`src/rtl/cpu_pkg.sv`:
```
// Shared definitions for the fetch/decode/execute controller: widths, opcodes,
// controller states and instruction-word field helpers.
package cpu_pkg;

  localparam int ADDR_W    = 8;
  localparam int WORD_W    = 10;
  localparam int MEM_DEPTH = 16;

  localparam logic [1:0] OPC_HLT  = 2'b00;
  localparam logic [1:0] OPC_MOVR = 2'b01;
  localparam logic [1:0] OPC_LDI  = 2'b10;
  localparam logic [1:0] OPC_LDA  = 2'b11;

  localparam int OPC_HI  = 9;
  localparam int OPC_LO  = 8;
  localparam int OPND_HI = 7;
  localparam int OPND_LO = 0;

  typedef enum logic [2:0] {
    IDLE   = 3'd0,
    FETCH  = 3'd1,
    DECODE = 3'd2,
    DIR    = 3'd3,
    IND1   = 3'd4,
    IND2   = 3'd5,
    HALT   = 3'd6
  } state_t;

  function automatic logic [1:0] getOpc(input logic [WORD_W-1:0] word);
    return word[OPC_HI:OPC_LO];
  endfunction

  function automatic logic [ADDR_W-1:0] getOpnd(input logic [WORD_W-1:0] word);
    return word[OPND_HI:OPND_LO];
  endfunction

  // Only the lowest MEM_DEPTH addresses are backed by real memory words.
  function automatic logic isOutOfRange(input logic [ADDR_W-1:0] addr);
    return addr >= ADDR_W'(MEM_DEPTH);
  endfunction

endpackage

```
`src/rtl/fetch_exec_ctrl.sv`:
```
// Fetch/decode/execute controller: sequences PC -> memory -> IR and executes
// HLT/MOVR/LDI/LDA against an asynchronously read 16x10 memory.
module fetch_exec_ctrl
  import cpu_pkg::*;
(
  input  logic              clk,
  input  logic              rst_n,
  input  logic              i_start,
  input  logic [WORD_W-1:0] i_mem_rdata,
  output logic [ADDR_W-1:0] o_mem_addr,
  output logic              o_mem_rw,
  output logic [WORD_W-1:0] o_mem_wdata,
  output logic [ADDR_W-1:0] o_pc,
  output logic [ADDR_W-1:0] o_mar,
  output logic [WORD_W-1:0] o_ir,
  output logic [WORD_W-1:0] o_mbr,
  output logic [ADDR_W-1:0] o_reg_r,
  output logic [ADDR_W-1:0] o_reg_a,
  output logic              o_busy,
  output logic              o_instr_done,
  output logic              o_halted,
  output logic              o_addr_err
);

  state_t            r_state;
  state_t            w_next;
  logic [ADDR_W-1:0] w_addr;
  logic              w_addr_bad;
  logic [ADDR_W-1:0] r_pc;
  logic [ADDR_W-1:0] r_mar;
  logic [WORD_W-1:0] r_ir;
  logic [WORD_W-1:0] r_mbr;
  logic [ADDR_W-1:0] r_r;
  logic [ADDR_W-1:0] r_a;
  logic              r_done;
  logic              r_err;

  // The memory address is a pure function of state, so the memory's async read
  // data is consumed in the same cycle it is addressed.
  always_comb begin
    w_next     = r_state;
    w_addr     = '0;
    w_addr_bad = 1'b0;
    case (r_state)
      IDLE: begin
        if (i_start) w_next = FETCH;
      end
      FETCH: begin
        w_addr     = r_pc;
        w_addr_bad = isOutOfRange(r_pc);
        w_next     = w_addr_bad ? HALT : DECODE;
      end
      DECODE: begin
        w_addr = r_pc;
        case (getOpc(r_ir))
          OPC_MOVR: w_next = FETCH;
          OPC_LDI:  w_next = DIR;
          OPC_LDA:  w_next = IND1;
          default:  w_next = HALT;
        endcase
      end
      DIR: begin
        w_addr     = getOpnd(r_ir);
        w_addr_bad = isOutOfRange(w_addr);
        w_next     = w_addr_bad ? HALT : FETCH;
      end
      IND1: begin
        w_addr     = getOpnd(r_ir);
        w_addr_bad = isOutOfRange(w_addr);
        w_next     = w_addr_bad ? HALT : IND2;
      end
      IND2: begin
        w_addr     = r_mar;
        w_addr_bad = isOutOfRange(w_addr);
        w_next     = w_addr_bad ? HALT : FETCH;
      end
      HALT: begin
        w_addr = r_pc;
      end
      default: begin
        w_next = IDLE;
      end
    endcase
  end

  always_ff @(posedge clk or negedge rst_n) begin
    if (!rst_n) begin
      r_state <= IDLE;
      r_pc    <= '0;
      r_mar   <= '0;
      r_ir    <= '0;
      r_mbr   <= '0;
      r_r     <= '0;
      r_a     <= '0;
      r_done  <= 1'b0;
      r_err   <= 1'b0;
    end else begin
      r_state <= w_next;
      r_done  <= 1'b0;
      // An out-of-range access only raises the sticky error; no register moves.
      if (w_addr_bad) begin
        r_err <= 1'b1;
      end else begin
        case (r_state)
          FETCH: begin
            r_ir <= i_mem_rdata;
            r_pc <= r_pc + 1'b1;
          end
          DECODE: begin
            if (getOpc(r_ir) == OPC_MOVR) begin
              r_r    <= getOpnd(r_ir);
              r_done <= 1'b1;
            end
          end
          DIR: begin
            r_mbr  <= i_mem_rdata;
            r_a    <= getOpnd(i_mem_rdata);
            r_done <= 1'b1;
          end
          IND1: begin
            r_mbr <= i_mem_rdata;
            r_mar <= getOpnd(i_mem_rdata);
          end
          IND2: begin
            r_mbr  <= i_mem_rdata;
            r_a    <= getOpnd(i_mem_rdata);
            r_done <= 1'b1;
          end
          default: begin
          end
        endcase
      end
    end
  end

  assign o_mem_addr   = w_addr;
  assign o_mem_rw     = 1'b0;
  assign o_mem_wdata  = '0;
  assign o_pc         = r_pc;
  assign o_mar        = r_mar;
  assign o_ir         = r_ir;
  assign o_mbr        = r_mbr;
  assign o_reg_r      = r_r;
  assign o_reg_a      = r_a;
  assign o_busy       = (r_state != IDLE) && (r_state != HALT);
  assign o_instr_done = r_done;
  assign o_halted     = (r_state == HALT);
  assign o_addr_err   = r_err;

endmodule
```
`config.mk`:
```
export PLATFORM = asap7
export DESIGN_NAME = fetch_exec_ctrl
export DESIGN_NICKNAME = d
export VERILOG_FILES = /design/src/rtl/cpu_pkg.sv /design/src/rtl/fetch_exec_ctrl.sv
export SDC_FILE = /design/constraint.sdc
export NUM_CORES = 1
export LEC_CHECK = 0
export BUFFER_PORTS_ARGS = -buffer_cell BUFx2_ASAP7_75t_R
export CAP_MARGIN = 0
export CORE_AREA = 1 1 7.6 14.2
export CORNER = BC
export DETAILED_ROUTE_END_ITERATION = 7
export DIE_AREA = 0 0 8.6 15.2
export GPL_TIMING_DRIVEN = 0
export PLACE_DENSITY = 0.79
export SYNTH_ARGS = -nofsm -noshare
export SYNTH_HDL_FRONTEND = slang
export SYNTH_SLANG_ARGS = --single-unit
```
`constraint.sdc`:
```
# times in ps, capacitances in fF
create_clock -name clk -period 230 [get_ports clk]
set_input_delay 34.5 -clock clk [delete_from_list [all_inputs] [get_ports clk]]
set_output_delay 34.5 -clock clk [all_outputs]
set_load 1 [all_outputs]
```
Word level (Yosys, flattened, before mapping)
Index checks and enable logic that the tools add are counted.
{"block": "totals", "regBits": 57, "latch_bits": 0, "ram_bits": 0, "rom_bits": 0, "inputBits": 13, "out_inout_bits": 75, "word_cells": 51, "mem_count": 0}
{"block": "op_classes", "add_sub_neg": 1, "mul": 0, "div_mod_pow": 0, "magnitude_cmp": 3, "n_eq_ne": 11, "shift": 0, "n_mux": 12, "n_bitwise": 2, "n_reduce_logical": 13}
{"cell": "$ge 8x5->1 const B", "count": 3}
{"cell": "$pmux 8 s3", "count": 1}
{"cell": "$pmux 3 s7", "count": 1}
{"cell": "$mux 3", "count": 4}
{"cell": "$reduce_and 2->1", "count": 5}
{"cell": "$eq 3x3->1 const B", "count": 3}
{"cell": "$pmux 3 s3", "count": 1}
{"cell": "$add 8x1->8 const B", "count": 1}
{"cell": "$eq 3x2->1 const B", "count": 2}
{"cell": "$reduce_or 3->1", "count": 2}
{"cell": "$eq 2x2->1 const B", "count": 2}
{"cell": "$reduce_or 2->1", "count": 2}
{"cell": "$eq 3x1->1 const B", "count": 1}
{"cell": "$logic_not 3->1", "count": 1}
{"cell": "$ne 3x3->1 const B", "count": 1}
{"cell": "$pmux 1 s3", "count": 1}
{"cell": "$reduce_and 3->1", "count": 1}
{"cell": "$reduce_bool 3->1", "count": 1}
{"cell": "$eq 2x1->1 const B", "count": 1}
{"cell": "$mux 1", "count": 2}
{"cell": "$mux 2", "count": 1}
{"cell": "$ne 2x2->1 const B", "count": 1}
{"cell": "$not 1->1", "count": 2}
{"cell": "$pmux 1 s2", "count": 1}
{"cell": "$logic_and 1x1->1", "count": 1}

Logic depth before layout (Yosys ltp)
Gate-level depths: netlist of run 1.
{"block": "depth", "depth_word": 5, "ltp_mapped": 6, "mapped_depth_nobuf": 4}

Least setup slack after synthesis of run 1
OpenSTA, ideal clock, no wires.
{"block": "synth_path", "path_type": "register -> output", "from": "register r_state[1]", "to": "output o_mem_addr[0]", "arrival_ps": 156.0, "t_required_ps": 195.5, "path_slack_ps": 39.5, "path_stages_with_launch": 5, "n_path_buf": 1, "path_cell_list": "DFFASRHQNx1 BUFx2 NAND2x1 OAI22x1 AO221x1"}
{"block": "synth_between", "elab_chain_len": 3, "word_cells_on_any_way": 9, "cone_classes": "eq/ne (6); mux (1); reduce/logical (2)"}
{"element": "from (decl)", "line_no": "fetch_exec_ctrl.sv:25", "source": "state_t r_state;"}
{"element": "from (signal assigned)", "line_no": "fetch_exec_ctrl.sv:98", "source": "r_state <= w_next;"}
{"element": "$eq 3x3->1 (tied with other cells)", "line_no": "fetch_exec_ctrl.sv:44", "source": "case (r_state)"}
{"element": "$reduce_or 3->1 (no line) / $reduce_or 2->1 (equally long branches)"}
{"element": "$pmux 8 s3 *", "line_no": "fetch_exec_ctrl.sv:44"}
{"element": "to (decl)", "line_no": "fetch_exec_ctrl.sv:10", "source": "output logic [ADDR_W-1:0] o_mem_addr,"}
Mark *: on every way between the ends. The rest lies on a longest branch, timed or not.

Worst setup path in the final report of run 1
{"block": "layout_path", "from": "register r_state[2]", "to": "output o_mem_addr[3]"}
Same word-level chain as after synthesis.

==> results.md, run 1 <==
- Initial Util: 0.525
- Reg clk slew, reported paths: 14 ps
- Fmax: 4150 MHz
- Aggregate global routing overflow: 0
- RD Place Congestion: 0.525
- Sequential area share after synthesis: 0.486
- Final Setup Violations: 8
- FP Rows: 48
- First-pass GRT wire length: 1.63 mm
- Synth Flop Type: DFFASRHQNx1
- Avg Inst Size Synth: 0.139 sq um
- Share of cells above drive strength 1: 0.383
- Worst hold endpoint: o_mbr[6]
- Reg2Reg Depth: 5
- Final Hold Viols: 0
- Via count: about 3400
- CTS Sinks: 57
- Crit start category: flop
- Die Y: roughly 15 microns
- Failing checks: setup timing
- Final setup TNS: -68.6 ps
- Setup CP Type: flop to output pin
- Vias in the first global route: ~3300
- Vias/cell: 5.83
- Actual slew at the worst max-slew pin: 204 ps
- Hold Crit Depth: 3
- CTS tree: built
- Run status: finished, violations left
- Final core utilization: 0.699
- Post-synth top area cell: DFFASRHQNx1
- Top cell type's share of synthesized area: 0.486
- Residual DRC: 0
- Total track usage: 0.100
- Worst path required time: 196 ps
- IR drop worst, VDD: 6.99 mV
- Worst slew margin relative to its limit: 0.363
- DR WL/cell: 1.76 microns
- Post-DP HPWL: around 800 microns
- HP Class: primary input to flop
- Clock latency at the later pin of the worst-skew pair: 45 ps
- Port buffer count: 76
- Crit path arrival time: between 200 and 250 ps
- CP endpoint kind: output pin
- Synth-to-Final Area Change: 33.1%
- Nets@finish: around 500
- Die area: 131 sq um
- Core ar.: 84.7 sq um
- H-tree levels: 3
- Total power density per cell area: 37800 nW/um^2
- Total wire length: 1.03 mm
- Reg2Reg Setup Slack: roughly 26 ps
- Synth Register Bits: 57
- Hold_sp: i_mem_rdata[6]
- CTS max path bufs: 2
- Multi-input gate area: between 15 and 20 sq um
- Diodes inserted: 0
- Die W: roughly 8.6 microns
- Fin crit share: 1.05
- Antenna viol nets, final: 0
- Async set-reset flop share out of synthesis: 1.00
- Synthesized instance count: 319
- Leakage: between 20 and 30 nW
- Fin crit period: ~240 ps
- Cts bufs inserted: 9
- Number of DRC markers in iteration 0: 47
- Largest net degree at the start of global routing: 58
- Critical R2R Capture: o_reg_r[7]
- Post-route setup slack: -10.8 ps
- Fillers: 468
- Largest cells by area after synthesis: DFFASRHQNx1 49%, INVx1 6.6%, OA21x2 5.0%
- Clock root buffer: BUFx4
- Register area: roughly 22 sq um
- Max-Cap Viols: 0
- Synth unique cells: 35
- Skew final: 2.42 ps
- Critical path peak fanout: 8
- Launch point of the worst reg-to-reg path: r_state[2]
- Final count of pins violating max slew: 0
- IO Pins: 88
- Mapped Area: 44.5 sq um
- Pre-CTS setup slack: 10.4 ps
- RSZ-0062 raised after global routing: true
- Yosys Warn Count: 1
- 1st-pass router iterations: 3
layout by cell type (no fill, tap or decap), types with 13 or more instances in the layout:
cell,n
AO21x1,17
BUFx2,87
BUFx3,17
DFFASRHQNx1,57
INVx1,67
NAND2x1,13
NOR2x1,16
OA21x2,22
OR3x1,13
TIEHIx1,57
cell usage after synthesis, drive strengths merged, types with 2 or more instances:
master and n:
OAI22 8, AND3 4, NAND3 2, OA21 22
AND4 8, NOR2 17, INV 70, BUF 26
AO21 18, DFFASRHQN 57, OR4 11, AND2 12
OR2 2, OA211 2, XNOR2 3, OAI21 12
OR3 15, NAND2 15, AO221 7
final cells by class:
cell class,count,area share
buffer,26,0.0433
clock buffer,15,0.0308
clock inverter,1,0.00123
inverter,70,0.0534
multi-input combinational,165,0.298
sequential,57,0.365
tap,96,0.0473
tie,68,0.0502
timing repair buffer,86,0.111
layer usage:
metal  wire [microns]  up-vias  global-route usage  share of wire
M4                 75       62              0.0315          0.073
M1                  -     1284                   -              -
M6                  0        0                   0              0
M2                308     1846               0.169           0.30
M5                 57        0              0.0456          0.056
M7                  0        -                   0              0
M3                586      210               0.238           0.57
power breakdown:
part | internal, mW | switching (mW) | total [mW]
Sequential | 0.599 | 0.144 | 0.744
Clock | 0.193 | 0.137 | 0.330
Combinational | 0.620 | 0.547 | 1.17
Total | 1.41 | 0.828 | 2.24
metrics by stage:
stage | power (mW) | std cells | area, sq um | hold slack (ps)
after floorplan | 1.50 | 385 | 47.4 | 17.6
final | 2.24 | 584 | 59.2 | 3.99
after detailed placement | 1.82 | 557 | 55.7 | 38.7
after global placement | 1.81 | 557 | 55.7 | 38.3
after global routing | 2.31 | 584 | 59.2 | 1.26
after CTS | 2.24 | 584 | 59.2 | 2.27
repair_timing:
item,in CTS,in global routing
setup buffers,8,0
endpoints found under the setup margin,9,9
pin swaps,4,2
endpoints found under the hold margin,2,0
gates cloned,1,0
hold buffers,2,0
gates resized for setup,25,2
how the worst max path moves through the flow:
stage	from	end	slack, ps	cells past startpoint
floorplan	r_state[1]	o_mem_addr[0]	40	4
global placement	r_state[1]	o_mem_addr[1]	12	5
detailed placement	r_state[1]	o_mem_addr[1]	10	5
CTS	r_state[2]	o_mem_addr[3]	-10	5
global route	r_state[2]	o_mem_addr[3]	-18	6
finish	r_state[2]	o_mem_addr[3]	-11	6
cells by family (layout without fill, tap and decap cells):
family / count (synthesis) / after routing / synth area share
buf+inv: 96 / 198 / 0.122
flops: 57 / 57 / 0.486
xor+xnor: 4 / 4 / 0.0144
simple gates: 88 / 89 / 0.196
compound gates: 72 / 72 / 0.180
other cells: 2 / 68 / 0.00197
registers in the layout (all words and copies together), names as in the netlist:
register	count
o_reg_r	8
o_addr_err	1
o_pc	8
o_instr_done	1
r_state	3
o_mbr	10
o_ir	10
o_mar	8
o_reg_a	8
critical path, cell delays in order, from the launching register on:
cell	delay (ps)
DFFASRHQNx1	57
BUFx6f	23
OR3x1	22
BUFx6f	17
NOR2x1	8
AO221x1	17
BUFx3	13
No activity file was read; power rests on OpenSTA's default activity.
==> inputs of run 2 (changes only) <==
CORE_AREA = 1 1 8.2 15.4   (was 1 1 7.6 14.2)
DIE_AREA = 0 0 9.2 16.4   (was 0 0 8.6 15.2)
PLACE_DENSITY = 0.69   (was 0.79)
RECOVER_POWER = 100   (was unset)
==> results.md, run 2 (same netlist as run 1, synthesis figures left out) <==
- Run status: finished, violations left
- Failing checks: setup timing
- Die W: between 9 and 10 microns
- Delay-heaviest family, CP: flip-flops
- Final count of pins violating max slew: 0
- Layout Cells excl Fill: 594
- Die Y: 16.4 microns
- Worst path required time: 196 ps
- Worst-path cell chain: BUFx6f -> OR3x1 -> BUFx6f -> NOR2x1 -> AO221x1 -> BUFx3
- Post-DP HPWL: 796 microns
- Placed Instances: about 570
- Post-route setup slack: -9.64 ps
- Buffers & Inverters on Critical Path: 3
- Cell area after layout: a little under 60 sq um
- RSZ-0062 raised after global routing: true
- Critical Path End: o_mem_addr[2]
- First-pass GRT wire length: 1.65 mm
- IR drop worst, VDD: approximately 7 mV
- Reg2Reg Setup Slack: 5 ps
- CP peak stage delay: 57 ps
- Final Setup Violations: 8
- Core ar.: 102 sq um
- DR WL/cell: 1.79 microns
- Critical R2R Capture: o_reg_a[3]
- Cts bufs inserted: 9
- Antenna viol nets, final: 0
- Fin crit share: 1.04
- Port buffer count: 76
- Launch point of the worst reg-to-reg path: o_ir[4]
- CP Launch Point: r_state[2]
- Leading cell type in the layout, fill and taps excluded: BUFx2
- Vias/cell: about 5.7
- Nets@finish: approximately 500
- CP Depth: 6
- Vias in the first global route: roughly 3300
- Number of DRC markers in iteration 0: 53
- Final setup TNS: -60.8 ps
- Crit-path slowest cell: DFFASRHQNx1
- 1st-pass router iterations: 3
- Crit path arrival time: approximately 200 ps
- IO Pins: 88
- Leakage: 28.9 nW
- Placed Area: about 56 sq um
- HP Class: primary input to flop
- Total wire length: ~1.1 mm
- Most frequent cells in the layout: 91 x BUFx2, 67 x INVx1, 57 x DFFASRHQNx1, 57 x TIEHIx1, 22 x OA21x2
- Hold Slack: 3.74 ps
- FP Rows: 53
- Diodes inserted: 0
- Reg2Reg Depth: 5
- Share of cells above drive strength 1: 0.377
- Critical path peak fanout: 8
- Setup CP Type: flop to output pin
- Fmax: 4170 MHz
- CP dominant cell by count: BUFx6f
- Clock root buffer: BUFx4
- Actual slew at the worst max-slew pin: 194 ps
- CTS max path bufs: 2
- Total power density per cell area: ~38000 nW/um^2
- Final core utilization: 0.578
- Reg clk slew, reported paths: 16 ps
- Clock latency at the later pin of the worst-skew pair: 45 ps
- Residual DRC: 0
- Final Hold Viols: 0
- H-tree levels: 3
- Skew final: 2.56 ps
- RD Place Congestion: 0.550
- Die area: 151 sq um
- Synth-to-Final Area Change: 32.6%
- Crit start category: flop
- CP endpoint kind: output pin
- Largest net degree at the start of global routing: 58
- Total track usage: 0.0878
- Fin crit period: 240 ps
- Worst slew margin relative to its limit: 0.393
- Initial Util: 0.436
- Max-Cap Viols: 0
- CTS Sinks: 57
- CTS tree: built
- Via count: 3385
- Aggregate global routing overflow: 0
-- run 2: metal layers --
layer  routed length (microns)  track usage  vias up
M1                           -            -     1284
M2                         358        0.182     1814
M3                         550        0.186      240
M4                         112       0.0283       47
M5                          40       0.0327        0
M6                           0            0        0
M7                           0            0        -
-- run 2: stage by stage --
step                      worst slack, ps  total power, mW
after global placement               11.3             1.82
after CTS                           -9.30             2.25
after global routing                -15.6             2.31
after detailed placement             11.0             1.83
after floorplan                      39.5             1.50
final                               -9.64             2.23
-- run 2: final cells by class --
type                            instances  area (sq um)
Timing Repair Buffer                   86          6.49
Buffer                                 26          2.35
Tap cell                              106          3.09
Clock buffer                           13          1.69
Fill cell                             646          43.0
Multi-Input combinational cell        165          17.4
Clock inverter                          3         0.233
Inverter                               70          3.16
Sequential cell                        57          21.6
Tie cell                               68          2.97
-- run 2: worst min-delay path by stage --
stage / startpoint / endpoint / cells after the start
finish: i_mem_rdata[2] / o_mbr[2] / 3
CTS: i_mem_rdata[6] / o_mbr[6] / 3
global route: i_mem_rdata[2] / o_mbr[2] / 3
global placement: o_pc[3] / o_pc[4] / 1
detailed placement: o_pc[3] / o_pc[4] / 1
floorplan: rst_n / o_addr_err / 0
-- run 2: repair_timing --
action                                  4_1_cts  5_1_grt
hold buffers                                  2        0
hold endpoints to repair                      2        0
pin swaps                                     4        0
resized for setup                            26        0
cloned                                        1        0
setup buffers                                 8        0
endpoints found under the setup margin        9        8
-- run 2: worst register-to-register path: stages, from the launching register on --
cell,delay (ps)
DFFASRHQNx1,58
AND4x1,41
AND4x2,38
BUFx2,29
NOR2x1,29
OA21x2,26
-- run 2: where the power goes --
group | switching [mW] | internal, mW | leakage [nW] | total [mW]
Combinational | 0.539 | 0.606 | 20.8 | 1.14
Sequential | 0.145 | 0.599 | 6.53 | 0.744
Clock | 0.146 | 0.193 | 1.58 | 0.339
==> inputs of run 3 (changes only) <==
==> constraint.sdc (replaced) <==
# times in ps, capacitances in fF
create_clock -name clk -period 230 [get_ports clk]
set_input_delay 34.5 -clock clk [delete_from_list [all_inputs] [get_ports clk]]
set_output_delay 34.5 -clock clk [all_outputs]
set_load 10 [all_outputs]
==> results.md, run 3 (same netlist as run 1, synthesis figures left out) <==
- Antenna viol nets, final: 0
- Max-Cap Viols: 0
- Run status: finished, violations left
- CP endpoint kind: output pin
- Switching share of power: 0.508
- Reg clk slew, reported paths: 16 ps
- Int Power: 1.46 mW
- Critical Path End: o_mem_addr[3]
- Clock latency at the later pin of the worst-skew pair: 46 ps
- Clk network pwr share: 0.115
- M4 WL: 117 microns
- Final count of pins violating max slew: 0
- Vias/cell: 5.67
- IO Pins: 88
- FP Rows: 53
- Most frequent cells in the layout: 90 x BUFx2, 67 x INVx1, 57 x DFFASRHQNx1, 57 x TIEHIx1, 22 x OA21x2
- Crit-path slowest cell: DFFASRHQNx1
- Synth-to-Final Area Change: 34.3%
- 1st-pass router iterations: 4
- Critical path peak fanout: 8
- Worst path required time: 196 ps
- Crit start category: flop
- CTS max path bufs: 2
- Buffers & Inverters on Critical Path: 3
- Failing checks: setup timing
- CP dominant cell by count: BUFx6f
- Final Setup Violations: 8
- Worst slew margin relative to its limit: 0.414
- Sequential share of power: 0.251
- Vias in the first global route: 3287
- CP Launch Point: r_state[2]
- Cts bufs inserted: 9
- Clock root buffer: BUFx4
- Launch point of the worst reg-to-reg path: o_ir[4]
- First-pass GRT wire length: 1.67 mm
- DR WL/cell: 1.80 microns
- Aggregate global routing overflow: 0
- Die area: 151 sq um
- Skew final: around 2.6 ps
- Final Power: ~3 mW
- Die W: about 9.2 microns
- IR drop worst, VDD: 7.25 mV
- Setup CP Type: flop to output pin
- Die Y: 16.4 microns
- Fillers: between 600 and 700
- RSZ-0062 raised after global routing: true
- Post-DP HPWL: 796 microns
- Combinational Power Share: 0.635
- Largest net degree at the start of global routing: 58
- Leading cell type in the layout, fill and taps excluded: BUFx2
- Diodes inserted: 0
- Fin crit share: 1.07
- Actual slew at the worst max-slew pin: 188 ps
- Multi-input gate area: 17.4 sq um
- Total wire length: 1.07 mm
- CP Depth: 6
- Post-route setup slack: -16.4 ps
- Crit path arrival time: 212 ps
- Core ar.: 102 sq um
- Leakage: 29.8 nW
- Initial Util: 0.436
- Final setup TNS: -115 ps
- Register area: 21.6 sq um
- Residual DRC: 0
- Total track usage: 0.0890
- Via count: approximately 3400
- Port buffer count: 76
- Delay-heaviest family, CP: buffers and inverters
- Final Hold Viols: 0
- M3 WL: 557 microns
- CTS tree: built
- CTS Sinks: 57
- Net Sw Power: 1.51 mW
- H-tree levels: 3
- Fin crit period: 246 ps
- Fmax: 4060 MHz
- RD Place Congestion: 0.550
- HP Class: primary input to flop
- Worst-path cell chain: BUFx6f -> OR3x1 -> BUFx6f -> NOR2x1 -> AO221x1 -> BUFx6f
- Reg2Reg Depth: 5
- M2 Wirelength: 356 microns
- Total power density per cell area: 49600 nW/um^2
- CP peak stage delay: 56 ps
- Share of cells above drive strength 1: 0.380
- Number of DRC markers in iteration 0: 62
- Hold Slack: ~3.6 ps
- Final core utilization: 0.586
- Critical R2R Capture: o_reg_a[3]
- Nets@finish: 498
- Reg2Reg Setup Slack: around 4.7 ps
## run 3: cell types whose count changed in the layout (fill, tap and decap cells not counted), sizes merged
cell,previous run,this run
BUF,125,127
## run 3: how the worst min path moves through the flow
stage	start	cells after the start	endpoint	slack, ps
6_report	i_mem_rdata[6]	3	o_mbr[6]	4
3_3_place_gp	o_pc[3]	1	o_pc[4]	38
2_1_floorplan	rst_n	0	o_addr_err	18
4_1_cts	i_mem_rdata[6]	3	o_mbr[6]	2
5_1_grt	i_mem_rdata[2]	3	o_mbr[2]	2
3_5_place_dp	o_pc[3]	1	o_pc[4]	38
## run 3: power by group through the flow
stage	registers (mW)	logic, mW	clock network [mW]
2_1_floorplan	0.727	1.44	0
3_3_place_gp	0.749	1.74	0
3_5_place_dp	0.752	1.75	0
4_1_cts	0.746	1.89	0.342
5_1_grt	0.756	1.94	0.353
6_report	0.744	1.88	0.340
## run 3: timing repair
| action | 4_1_cts | 5_1_grt |
|---|---|---|
| gates cloned | 1 | 0 |
| resized for setup | 45 | 0 |
| endpoints found under the hold margin | 2 | 0 |
| hold buffers | 2 | 0 |
| pin swaps | 4 | 1 |
| setup buffers | 9 | 1 |
| setup endpoints to repair | 9 | 9 |
## run 3: per-stage QoR
stage	instance area, sq um	worst slack (ps)	instances
detailed placement	56.0	-0.893	567
global route	59.8	-22.6	596
global placement	56.0	-0.644	567
floorplan	47.4	16.3	385
CTS	60.2	-16.3	595
finish	59.8	-16.4	596
## run 3: worst reg2reg max path, stage delays in order (launching register included)
cell and delay [ps]:
DFFASRHQNx1 57, AND4x1 41, AND4x2 38, BUFx2 29
NOR2x1 29, OA21x2 26
## run 3: routing by layer
metal  up-vias  track usage  share of wire
M3         231        0.191           0.52
M6           0            0              0
M4          44       0.0294           0.11
M5           0       0.0333          0.036
M7           -            0              0
M1        1288            -              -
M2        1816        0.181           0.33
## run 3: final cells by class
| class | instances | share of cell area |
|---|---|---|
| Buffer | 26 | 0.0393 |
| Clock buffer | 13 | 0.0283 |
| Clock inverter | 3 | 0.00390 |
| Inverter | 70 | 0.0529 |
| Multi-Input combinational cell | 165 | 0.291 |
| Sequential cell | 57 | 0.362 |
| Tap cell | 106 | 0.0517 |
| Tie cell | 68 | 0.0498 |
| Timing Repair Buffer | 88 | 0.121 |
